==> src/rtl/xnor_match_pkg.sv <==
// Shared definitions for the bit-serial frame comparator: controller states
// and counter sizing.
package xnor_match_pkg;

    localparam int CW        = 4;
    localparam int WIDTH_MAX = 15;

    typedef enum logic [1:0] {
        IDLE = 2'd0,
        RUN  = 2'd1,
        DONE = 2'd2
    } state_t;

endpackage

==> src/rtl/xnor1.sv <==
// Single-bit equality cell: y is 1 when a and b carry the same value.
module xnor1 (
    input  logic a,
    input  logic b,
    output logic y
);

    assign y = ~(a ^ b);

endmodule

==> src/rtl/xnor_match_ctrl.sv <==
// Frame comparator controller: feeds strobed bit pairs through xnor1, counts
// equal pairs over a WIDTH-pair frame and reports the frame result.
module xnor_match_ctrl
    import xnor_match_pkg::*;
#(
    parameter int WIDTH = 8
) (
    input  logic          clk,
    input  logic          reset,
    input  logic          start,
    input  logic          valid,
    input  logic          a_in,
    input  logic          b_in,
    output logic          done,
    output logic          match,
    output logic          busy,
    output logic [CW-1:0] eq_count
);

    localparam logic [CW-1:0] ZERO       = '0;
    localparam logic [CW-1:0] ONE        = {{(CW-1){1'b0}}, 1'b1};
    localparam logic [CW-1:0] LAST_INDEX = CW'(WIDTH - 1);
    localparam logic [CW-1:0] WIDTH_CW   = CW'(WIDTH);

    state_t        state_reg, state_next;
    logic [CW-1:0] count_reg, count_next;
    logic [CW-1:0] index_reg, index_next;
    logic [CW-1:0] eq_count_reg, eq_count_next;
    logic          match_reg, match_next;
    logic          done_reg;
    logic          busy_reg;
    logic          eq_bit;
    logic [CW-1:0] count_sum;

    xnor1 u_xnor1 (
        .a (a_in),
        .b (b_in),
        .y (eq_bit)
    );

    assign count_sum = count_reg + {{(CW-1){1'b0}}, eq_bit};

    always_comb begin
        state_next    = state_reg;
        count_next    = count_reg;
        index_next    = index_reg;
        eq_count_next = eq_count_reg;
        match_next    = match_reg;
        case (state_reg)
            IDLE: begin
                if (start) begin
                    state_next = RUN;
                    count_next = ZERO;
                    index_next = ZERO;
                end
            end
            RUN: begin
                // A restart request discards any pair presented in the same cycle.
                if (start) begin
                    count_next = ZERO;
                    index_next = ZERO;
                end else if (valid) begin
                    count_next = count_sum;
                    index_next = index_reg + ONE;
                    if (index_reg == LAST_INDEX) begin
                        state_next    = DONE;
                        eq_count_next = count_sum;
                        match_next    = (count_sum == WIDTH_CW);
                    end
                end
            end
            DONE: begin
                if (start) begin
                    state_next = RUN;
                    count_next = ZERO;
                    index_next = ZERO;
                end else begin
                    state_next = IDLE;
                end
            end
            default: state_next = IDLE;
        endcase
    end

    always_ff @(posedge clk or negedge reset) begin
        if (!reset) begin
            state_reg    <= IDLE;
            count_reg    <= ZERO;
            index_reg    <= ZERO;
            eq_count_reg <= ZERO;
            match_reg    <= 1'b0;
            done_reg     <= 1'b0;
            busy_reg     <= 1'b0;
        end else begin
            state_reg    <= state_next;
            count_reg    <= count_next;
            index_reg    <= index_next;
            eq_count_reg <= eq_count_next;
            match_reg    <= match_next;
            done_reg     <= (state_next == DONE);
            busy_reg     <= (state_next == RUN);
        end
    end

    assign done     = done_reg;
    assign match    = match_reg;
    assign busy     = busy_reg;
    assign eq_count = eq_count_reg;

endmodule

==> config.mk <==
export PLATFORM = asap7
export DESIGN_NAME = xnor_match_ctrl
export DESIGN_NICKNAME = d
export VERILOG_FILES = /design/src/rtl/xnor_match_pkg.sv /design/src/rtl/xnor1.sv /design/src/rtl/xnor_match_ctrl.sv
export SDC_FILE = /design/constraint.sdc
export NUM_CORES = 1
export LEC_CHECK = 0
export ABC_CLOCK_PERIOD_IN_PS = 170
export BUFFER_PORTS_ARGS = -buffer_cell BUFx2_ASAP7_75t_R
export CAP_MARGIN = 20
export CORE_MARGIN = 2
export CORE_UTILIZATION = 50
export CORNER = BC
export CTS_CLUSTER_SIZE = 10
export DETAILED_ROUTE_END_ITERATION = 6
export PLACE_DENSITY_LB_ADDON = 0.25
export SETUP_SLACK_MARGIN = 40.0
export SYNTH_ARGS = -nofsm -noshare
export SYNTH_HDL_FRONTEND = slang
export SYNTH_SLANG_ARGS = --single-unit
==> constraint.sdc <==
# times in ps, capacitances in fF
create_clock -name clk -period 170 [get_ports clk]
set_input_delay 25.5 -clock clk [delete_from_list [all_inputs] [get_ports clk]]
set_output_delay 25.5 -clock clk [all_outputs]
set_load 1 [all_outputs]
; ---- Yosys cells after proc, flatten, opt, wreduce, memory -nomap -nowiden
; Cells that the tools add are included.
[op_classes]
n_addsub = 2
n_eq_ne = 8
n_mux = 13
bitwise = 3
reduce_logical = 5
[ops]
columns = operator, count
row1 = two-way mux 4 bit, 5
row2 = case mux 4 bit (2 select lines), 2
row3 = two-way mux 2 bit, 4
row4 = case mux 2 bit (3 select lines), 1
row5 = adder 4 x 1 -> 4 bit, 1
row6 = adder 4 x 1 -> 4 bit (second input constant), 1
row7 = == test 2 x 1 -> 1 bit (second input constant), 2
row8 = == test 2 bit (second input constant), 2
row9 = == test 4 x 3 -> 1 bit (second input constant), 1
row10 = == test 4 bit (second input constant), 1
row11 = AND reduction 4 bit, 1
row12 = != test 3 bit (second input constant), 1
row13 = AND reduction 3 bit, 1
row14 = logical NOT 2 bit, 1
row15 = != test 2 x 1 -> 1 bit (second input constant), 1
row16 = inverter 1 bit, 2
row17 = nonzero test 2 bit, 1
row18 = OR reduction 2 bit, 1
row19 = two-way mux 1 bit, 1
row20 = XOR 1 bit, 1
[word_totals]
register_bits = 17
output_inout_bits = 7
elab_cells = 38

; ---- Depth between registers and ports, before layout
; Gate-level depths: netlist of the first run.
[logic_depth]
depth_word = 6
ltp_mapped = 6
depth_no_buf = 5

; ---- Modules after synthesis
; Synthesis of the first run repeated with hierarchy kept, for this count alone.
[unflattened]
cells_unflattened = 83
area_unflattened_um2 = 12.247
[by_module_without_submodules]
columns = mod, instances, cells_each, area_each_um2, seq_area_each_um2
row1 = xnor_match_ctrl, 1, 82, 12.072, 5.686
row2 = xnor1, 1, 1, 0.175, 0.000

; ---- Worst setup path before layout of the first run
; No wires, ideal clock.
[synth_timing]
path_type = reg-to-reg
startpoint = register index_reg[1]
endpoint = register eq_count_reg[3] (netlist: eq_count[3])
setup_time_ps = 14.7
t_arrival_ps = 149.4
slack_ps = 5.9
path_stages_with_launch = 6
path_buffers = 1
cell_sequence = DFFASRHQNx1 OR5x1 BUFx6f OR2x6 INVx8 AO31x2
[synth_between]
elab_chain_cells = 2
[synth_rtl]
columns = item, line
row1 = start: declaration, xnor_match_ctrl.sv:27  ; logic [CW-1:0] index_reg, index_next;
row2 = start signal: assignment, xnor_match_ctrl.sv:97  ; index_reg <= index_next;
row3 = == test 4 x 3 -> 1 bit, xnor_match_ctrl.sv:65  ; if (index_reg == LAST_INDEX) begin
row4 = AND reduction 4 bit (no source line), -
row5 = end signal: assignment, xnor_match_ctrl.sv:98  ; eq_count_reg <= eq_count_next;
row6 = end: declaration, xnor_match_ctrl.sv:28  ; logic [CW-1:0] eq_count_reg, eq_count_next;
; No other way between the ends.
; A chain may end at the register's enable or synchronous reset.

==> implementation parameters, run 1 <==
Parameter                              Value

Run status
  Status ... completed

Drt
  Total via count in the routed design ... between 900 and 1000
  Initial DRC count ... 23
  Routed WL ... 243 um
  Number of nets with antenna violations after detailed routing ... 0
  Routed len/inst ... between 1 and 1.5 um
  Initial DRT Pass Iterations ... 2
  Via density ... ~5.6
  Total DRC errors in the routed layout ... 0

Setup path
  Endpoint of the most critical register-to-register path ... index_reg[1]
  Worst-path maximum fanout ... 7
  Reg2Reg Setup Slack ... between 15 and 20 ps
  Data required time of the critical path ... between 150 and 200 ps
  Classification of the worst setup path ... reg2reg
  Worst reg2reg startpoint ... done
  Worst setup SP type ... flop
  Worst Setup End Kind ... flop
  Data arrival time at the worst-slack endpoint ... 170 ps
  R2R cell count ... 5

Floorplanning
  Top-level I/O count ... 13
  Die Width ... 9.03 um
  Initial Utilization ... 0.524
  Core Area ... around 24 um^2
  Area enclosed by the die boundary ... just over 80 um^2
  Height of the chip ... about 9 um
  Std-Cell Rows ... 18

Clock network
  Worst-case clock buffer depth ... 2
  TritonCTS clock tree ... done
  Cell chosen for the clock root ... BUFx2
  Clock transition time at the flip-flop clock pins of the worst setup and hold paths ... 21 ps
  Clock Latency Late Sink ... between 30 and 40 ps
  Sinks on Clock Net ... 15
  Num CTS Buffers ... 3
  H-tree depth ... 1

Layout
  Final Cell Area ... roughly 17 um^2
  Total number of nets in the final design ... ~140
  Fill cell count ... between 100 and 150
  Share of layout cells above drive strength 1 ... 0.422
  Antenna cell count ... 0
  Area growth, synth to finish ... 34.7%

Pwr
  Leakage dissipation ... around 9.3 nW
  Clock share of power ... 0.255
  Power density over cell area ... 25000 nW/um^2
  Net Sw Power ... roughly 0.00014 W
  Switching share of total power ... 0.327
  Part of the power in combinational logic ... 0.382
  Proportion of power drawn by flip-flops and latches ... 0.363
  Maximum VDD drop ... about 12 mV
  Internal Dissipation ... approximately 0.00029 W

Yosys
  Cell count after synthesis ... 86
  Fraction of registers with async set or reset after synthesis ... 1.00
  Area of the mapped netlist ... about 13 um^2
  Unique masters post-synth ... 32
  Register area share after synthesis ... 0.449
  Mean post-synth cell area ... about 0.15 um^2
  Predominant post-synthesis flop cell ... DFFASRHQNx1
  Number of synthesis warnings ... 1
  Seq cells post-synth ... 15

Place
  Placement-stage cell area ... about 15 um^2
  DP Wirelength ... between 150 and 200 um
  Number of buffers added on ports ... 12
  Weighted congestion reported at the end of routability-driven placement ... around 0.50

Timing
  Max Clock Freq ... 6630 MHz
  Final setup violation count ... 0
  Endpoints failing hold ... 0
  RSZ-0062 raised after global routing ... true
  Final Critical Period ... 151 ps
  Max Slew Vio Count ... 0
  Relative slew slack ... 0.849
  Final period util ... 0.887
  Post-Route Hold Slack ... ~6.9 ps
  TNS Setup ... 0 ps
  Transition time of the tightest slew-check pin ... roughly 48 ps
  Max Clock Skew ... approximately 2.3 ps

Job
  Max Cap Viol ... 0

Global route
  Via count of the first global-routing pass ... a little under 900
  Largest net degree at the start of global routing ... 16
  Wire length of the first global-routing pass ... ~410 um
  Global route overflow ... 0
  Total GRT Usage ... 0.0392

Min path
  Hold crit path type ... in2async
through the flow:
step / util / power [W] / instances / worst slack [ps]
after floorplan: - / 0.000265 / 100 / 6.53
after global placement: 0.629 / 0.000295 / 148 / 18.1
after detailed placement: 0.629 / 0.000298 / 148 / 16.0
after CTS: 0.680 / 0.000420 / 160 / 18.9
after global routing: 0.706 / 0.000441 / 164 / 17.0
final: 0.706 / 0.000426 / 164 / 19.2
worst max-delay path, cell delays in order (launching register included):
cell and delay, ps:
DFFASRHQNx1 47, INVx2 8, OR3x2 33, BUFx6f 18
OR3x1 21, OAI22x1 11
layer usage:
layer  routed length (um)  vias up  track usage
M2                     81      512       0.0760
M3                    135       38       0.0848
M1                      -      361            -
M6                      0        0            0
M4                     14       15       0.0154
M5                     11        0       0.0135
M7                      0        -            0
worst max-delay path by stage:
| stage | end | start | depth (start not counted) |
|---|---|---|---|
| global placement | count_reg[0] | done | 5 |
| finish | index_reg[1] | done | 5 |
| CTS | eq_count[0] | index_reg[3] | 5 |
| floorplan | eq_count[3] | index_reg[0] | 6 |
| global route | eq_count[0] | index_reg[3] | 5 |
| detailed placement | count_reg[0] | done | 5 |
cell type report:
type                    count  area (um^2)  share of cell area
repair buffers             29         2.58               0.151
well taps                  36         1.05              0.0616
flip-flops and latches     15         5.69               0.334
multi-input cells          48         5.74               0.337
inverters                  17        0.875              0.0513
clock buffers               4        0.452              0.0265
tie cells                  15        0.656              0.0385
what timing repair did:
item	in CTS	in global routing
endpoints found under the hold margin	15	0
setup buffers	7	4
endpoints found under the setup margin	18	19
gates resized for setup	3	8
pin swaps	13	9
hold buffers	1	0
power by group through the flow:
| stage | sequential [W] | combinational, W | clock, W |
|---|---|---|---|
| floorplan | 0.000162 | 0.000102 | 0 |
| global placement | 0.000161 | 0.000134 | 0 |
| detailed placement | 0.000161 | 0.000136 | 0 |
| CTS | 0.000155 | 0.000156 | 0.000109 |
| global route | 0.000156 | 0.000172 | 0.000113 |
| finish | 0.000155 | 0.000163 | 0.000109 |
synthesized netlist by cell type (all sizes together), types with 2 or more instances:
cell type | number | area (um^2)
AOI21 | 2 | 0.233
OA21 | 2 | 0.204
OR2 | 4 | 0.437
OA211 | 3 | 0.350
AO32 | 4 | 0.467
BUF | 5 | 0.525
INV | 17 | 0.875
OR3 | 5 | 0.452
DFFASRHQN | 15 | 5.69
AOI211 | 2 | 0.350
OAI22 | 2 | 0.292
OR4 | 2 | 0.204
OAI21 | 5 | 0.583
NAND2 | 3 | 0.262
NOR2 | 2 | 0.175
AO21 | 3 | 0.262
logic make-up (layout without fill, tap and decap cells):
kind of cell,after synthesis,count (layout),share of synthesized area
AOI/OAI and AO/OA,25,25,0.247
xor gates and xnor gates,2,2,0.0253
buffers and inverters,22,50,0.111
DFF,15,15,0.449
other,1,15,0.00346
and+or+nand+nor,21,21,0.165
cell usage in the layout (no fill, tap or decap), types with 2 or more instances in the layout:
cell type / n
AO21x1: 2
AO32x1: 4
AOI211x1: 2
AOI21x1: 2
BUFx2: 12
BUFx3: 17
BUFx6f: 3
DFFASRHQNx1: 15
INVx1: 14
INVx2: 2
NAND2x1: 2
OA211x2: 3
OA21x2: 2
OAI21x1: 5
OAI22x1: 2
OR2x2: 2
OR2x6: 2
OR3x1: 4
OR4x1: 2
TIEHIx1: 15
Note: power is estimated with default switching activity, not from simulation.
==> run 2, diff against run 1 <==
==> constraint.sdc (replaced) <==
# times in ps, capacitances in fF
create_clock -name clk -period 170 [get_ports clk]
set_input_delay 25.5 -clock clk [delete_from_list [all_inputs] [get_ports clk]]
set_output_delay 25.5 -clock clk [all_outputs]
set_load 0.5 [all_outputs]
==> run 2 against run 1 <==
Net effect: clock skew shrank 0.43 ps; wire length grew 7.0%; non-clock buffer count is the same; critical endpoint is now index_reg[3]; sequential share of layout area grew 0.55 points; hold slack gained 0.11 ps; cell area shrank 1.6%; core utilization shrank 1.1 points; via count grew 2.4%; largest power group unchanged; combinational power shrank 3%.
==> implementation parameters, run 2 (synthesized netlist as in run 1, its figures left out) <==
Parameter                              Value

Floorplanning
  Die Width ... roughly 9 um
  Height of the chip ... around 9 um
  Initial Utilization ... 0.524
  Core Area ... roughly 24 um^2
  Top-level I/O count ... 13
  Area enclosed by the die boundary ... 81.5 um^2
  Std-Cell Rows ... 18

Timing
  Final period util ... 0.877
  Final setup violation count ... 0
  Max Slew Vio Count ... 0
  RSZ-0062 raised after global routing ... true
  Post-Route Hold Slack ... about 7.1 ps
  Transition time of the tightest slew-check pin ... between 40 and 50 ps
  Max Clock Skew ... about 1.9 ps
  Final Critical Period ... approximately 150 ps
  Endpoints failing hold ... 0
  TNS Setup ... 0 ps
  Relative slew slack ... 0.845
  Max Clock Freq ... 6710 MHz

Setup path
  Reg2Reg Setup Slack ... 21 ps
  Data required time of the critical path ... between 150 and 200 ps
  CP cell instances ... OR3x2, OR2x6, BUFx3, OAI21x1
  Worst setup SP type ... flop
  R2R cell count ... 4
  Data arrival time at the worst-slack endpoint ... approximately 170 ps
  Classification of the worst setup path ... reg2reg
  Cell type group with the largest total delay on the critical path ... simple AND/OR/NAND/NOR gates
  Endpoint of the most critical register-to-register path ... index_reg[3]
  Slowest stage delay, CP ... 53 ps
  Worst Setup End Kind ... flop
  Worst reg2reg startpoint ... state_reg[0]
  Buf+Inv Stages, Crit Path ... 1
  Slowest stage cell, crit path ... DFFASRHQNx1
  Worst-path maximum fanout ... 6

Layout
  Total area of multi-input combinational cells ... approximately 5.8 um^2
  Antenna cell count ... 0
  Area growth, synth to finish ... 32.5%
  Share of layout cells above drive strength 1 ... 0.434
  Fill cell count ... 124
  Area taken by flip-flops and latches ... ~5.7 um^2
  Post-layout instance count excluding filler cells ... between 150 and 200
  Total number of nets in the final design ... ~140
  Commonest non-fill, non-tap cell in the layout ... BUFx3
  Highest-count cells in the layout ignoring fill and taps ... 17 x BUFx3, 15 x BUFx2, 15 x DFFASRHQNx1, 15 x TIEHIx1, 13 x INVx1

Global route
  Total GRT Usage ... 0.0415
  Largest net degree at the start of global routing ... 16
  Global route overflow ... 0
  Wire length of the first global-routing pass ... approximately 430 um
  Via count of the first global-routing pass ... between 900 and 1000

Pwr
  Leakage dissipation ... 9.02 nW
  Power density over cell area ... approximately 23000 nW/um^2
  Total power after layout ... ~0.00038 W
  Maximum VDD drop ... ~12 mV

Drt
  Routed len/inst ... about 1.6 um
  Sum of M3 wire segment lengths after detailed routing ... approximately 150 um
  Total DRC errors in the routed layout ... 0
  Initial DRT Pass Iterations ... 2
  Via density ... 5.75
  DR WL M4 ... 16 um
  Total via count in the routed design ... about 950
  Routed WL ... 260 um
  DRT M2 WL ... slightly above 80 um
  Number of nets with antenna violations after detailed routing ... 0
  Initial DRC count ... 13

Job
  Max Cap Viol ... 0

Min path
  Hold crit path type ... in2async

Clock network
  Clock Latency Late Sink ... between 30 and 40 ps
  Clock transition time at the flip-flop clock pins of the worst setup and hold paths ... 19 ps
  Worst-case clock buffer depth ... 2
  TritonCTS clock tree ... done
  H-tree depth ... 1
  Cell chosen for the clock root ... BUFx2
  Num CTS Buffers ... 3
  Sinks on Clock Net ... 15

Place
  Number of buffers added on ports ... 12
  Weighted congestion reported at the end of routability-driven placement ... 0.485
  DP Wirelength ... approximately 190 um
  Placed cells ... 147

Run status
  Status ... completed
## run 2: metal layers
metal | share of wire | global-route usage
M7 | 0 | 0
M4 | 0.062 | 0.0118
M5 | 0.042 | 0.0156
M6 | 0 | 0
M2 | 0.32 | 0.0756
M3 | 0.58 | 0.0964
## run 2: layout make-up
class | count | area share
clock buffers | 4 | 0.0174
inverters | 17 | 0.0530
multi-input cells | 49 | 0.343
flip-flops and latches | 15 | 0.339
well taps | 36 | 0.0626
tie cells | 15 | 0.0391
repair buffers | 29 | 0.145
## run 2: worst max-delay path by stage
stage	startpoint	to	slack, ps	depth (start not counted)
6_report	state_reg[0]	index_reg[3]	21	4
3_3_place_gp	index_reg[3]	eq_count[0]	18	5
4_1_cts	index_reg[2]	eq_count[0]	21	4
3_5_place_dp	done	eq_count[3]	16	5
2_1_floorplan	index_reg[0]	eq_count[3]	7	6
5_1_grt	index_reg[2]	eq_count[0]	16	4
## run 2: where the power goes
part / internal, W / leakage (nW) / switching (W)
Sequential: 0.000137 / 1.65 / 0.0000158
Combinational: 0.0000810 / 7.19 / 0.0000771
Clock: 0.0000314 / 0.174 / 0.0000421
Total: 0.000250 / 9.02 / 0.000135
## run 2: timing repair
action	in CTS	in global routing
setup buffers	8	4
endpoints found under the hold margin	15	0
gates cloned	1	0
pin swaps	17	7
hold buffers	1	0
endpoints found under the setup margin	16	19
gates resized for setup	4	3
## run 2: metrics by stage
step                cell area [um^2]   util  setup WS (ps)
floorplan                       13.3      -           6.53
global route                    16.8  0.694           15.9
global placement                15.0  0.622           18.1
detailed placement              15.0  0.622           16.1
CTS                             16.3  0.676           21.1
finish                          16.8  0.694           21.0
==> run 3, diff against run 2 <==
==> constraint.sdc (replaced) <==
# times in ps, capacitances in fF
create_clock -name clk -period 170 [get_ports clk]
set_input_delay 17 -clock clk [delete_from_list [all_inputs] [get_ports clk]]
set_output_delay 17 -clock clk [all_outputs]
set_load 0.5 [all_outputs]
==> run 3 against run 2 <==
Net effect: total power shrank 2.9%; critical path type unchanged; combinational power shrank 8%; critical path depth grew 1; first-iteration DRC count shrank 23%; die area is the same; sequential power is essentially flat; largest power group is now registers; fmax shrank 0.29%.
==> implementation parameters, run 3 (synthesized netlist as in run 1, its figures left out) <==
Parameter                              Value

Global route
  Wire length of the first global-routing pass ... roughly 430 um
  Largest net degree at the start of global routing ... 14
  Via count of the first global-routing pass ... between 900 and 1000
  Total GRT Usage ... 0.0416
  Global route overflow ... 0

Layout
  Area taken by flip-flops and latches ... approximately 5.7 um^2
  Antenna cell count ... 0
  Total area of multi-input combinational cells ... between 5 and 6 um^2
  Fill cell count ... ~130
  Total number of nets in the final design ... ~140
  Commonest non-fill, non-tap cell in the layout ... BUFx2
  Share of layout cells above drive strength 1 ... 0.423
  Area growth, synth to finish ... 32.7%
  Highest-count cells in the layout ignoring fill and taps ... 18 x BUFx2, 15 x DFFASRHQNx1, 15 x TIEHIx1

Run status
  Status ... completed

Setup path
  Data required time of the critical path ... around 190 ps
  Worst Setup End Kind ... flop
  Classification of the worst setup path ... reg2reg
  Worst-path maximum fanout ... 6
  Worst setup SP type ... flop
  Data arrival time at the worst-slack endpoint ... 168 ps

Clock network
  Clock transition time at the flip-flop clock pins of the worst setup and hold paths ... between 15 and 20 ps
  TritonCTS clock tree ... done
  H-tree depth ... 1
  Num CTS Buffers ... 3
  Cell chosen for the clock root ... BUFx2
  Clock Latency Late Sink ... roughly 31 ps
  Sinks on Clock Net ... 15
  Worst-case clock buffer depth ... 2

Timing
  Transition time of the tightest slew-check pin ... ~42 ps
  Final period util ... 0.879
  Max Clock Freq ... around 6700 MHz
  Final setup violation count ... 0
  TNS Setup ... 0 ps
  Relative slew slack ... 0.869
  Max Clock Skew ... just over 2 ps
  Final Critical Period ... around 150 ps
  Max Slew Vio Count ... 0
  RSZ-0062 raised after global routing ... true
  Endpoints failing hold ... 0
  Post-Route Hold Slack ... roughly 9 ps

Floorplanning
  Top-level I/O count ... 13
  Initial Utilization ... 0.524
  Height of the chip ... between 9 and 10 um
  Core Area ... 24.1 um^2
  Area enclosed by the die boundary ... a little over 80 um^2
  Die Width ... ~9 um
  Std-Cell Rows ... 18

Min path
  Hold crit path type ... in2async

Job
  Max Cap Viol ... 0

Drt
  Initial DRC count ... 10
  Initial DRT Pass Iterations ... 2
  Total DRC errors in the routed layout ... 0
  Via density ... 5.75
  Routed WL ... around 260 um
  Routed len/inst ... 1.56 um
  Number of nets with antenna violations after detailed routing ... 0
  DR WL M4 ... 19 um
  Sum of M3 wire segment lengths after detailed routing ... roughly 150 um
  Total via count in the routed design ... 954
  DRT M2 WL ... approximately 80 um

Place
  Weighted congestion reported at the end of routability-driven placement ... approximately 0.48
  Number of buffers added on ports ... 12
  DP Wirelength ... 188 um

Pwr
  Power density over cell area ... about 22000 nW/um^2
  Leakage dissipation ... roughly 9 nW
  Total power after layout ... 0.000374 W
  Maximum VDD drop ... roughly 9.8 mV
[run 3: timing repair]
action                                  in CTS  in global routing
endpoints found under the setup margin      15                 16
resized for setup                            3                  3
pin swaps                                   18                  4
hold endpoints to repair                    15                  0
cloned                                       1                  0
hold buffers                                 3                  0
setup buffers                               10                  1
[run 3: worst paths after layout]
path	slack, ps	end	from	depth (start not counted)
min in group clk	11	state_reg[0]	start	3
max	21	eq_count[3]	done	5
max in group asynchronous	124	index_reg[0]	reset	4
min reg2reg	39	eq_count[0]	eq_count[0]	1
min	9	eq_count[0]	reset	3
max reg2reg	21	eq_count[3]	done	5
[run 3: report_power, final]
| group | total, W | leakage (nW) | internal (W) | switching [W] |
|---|---|---|---|---|
| sequential | 0.000155 | 1.65 | 0.000137 | 0.0000174 |
| clock | 0.0000725 | 0.174 | 0.0000314 | 0.0000411 |
| combinational | 0.000146 | 7.31 | 0.0000739 | 0.0000726 |
| total | 0.000374 | 9.14 | 0.000243 | 0.000131 |
[run 3: routing by layer]
metal | part of all wire | track usage
M2 | 0.31 | 0.0757
M3 | 0.59 | 0.0972
M4 | 0.073 | 0.0123
M5 | 0.031 | 0.0146
M6 | 0 | 0
M7 | 0 | 0
[run 3: critical path, cell delays in order (launching register included)]
cell and delay [ps]:
DFFASRHQNx1 47, INVx2 9, OR3x2 32, OR2x6 27, INVx8 6, AO31x2 14
[run 3: stage by stage]
step | area [um^2] | setup slack (ps) | instances | util
global placement | 15.0 | 18.1 | 147 | 0.622
CTS | 16.6 | 21.1 | 165 | 0.689
finish | 16.8 | 20.5 | 166 | 0.696
detailed placement | 15.0 | 16.1 | 147 | 0.622
floorplan | 13.3 | 6.53 | 100 | -
global route | 16.8 | 16.0 | 166 | 0.696
[run 3: area by class of cell]
cell class / instances / area share
Multi-Input combinational cell: 49 / 0.339
Sequential cell: 15 / 0.339
Tap cell: 36 / 0.0625
Tie cell: 15 / 0.0391
Inverter: 17 / 0.0521
Clock buffer: 4 / 0.0174
Timing Repair Buffer: 30 / 0.151
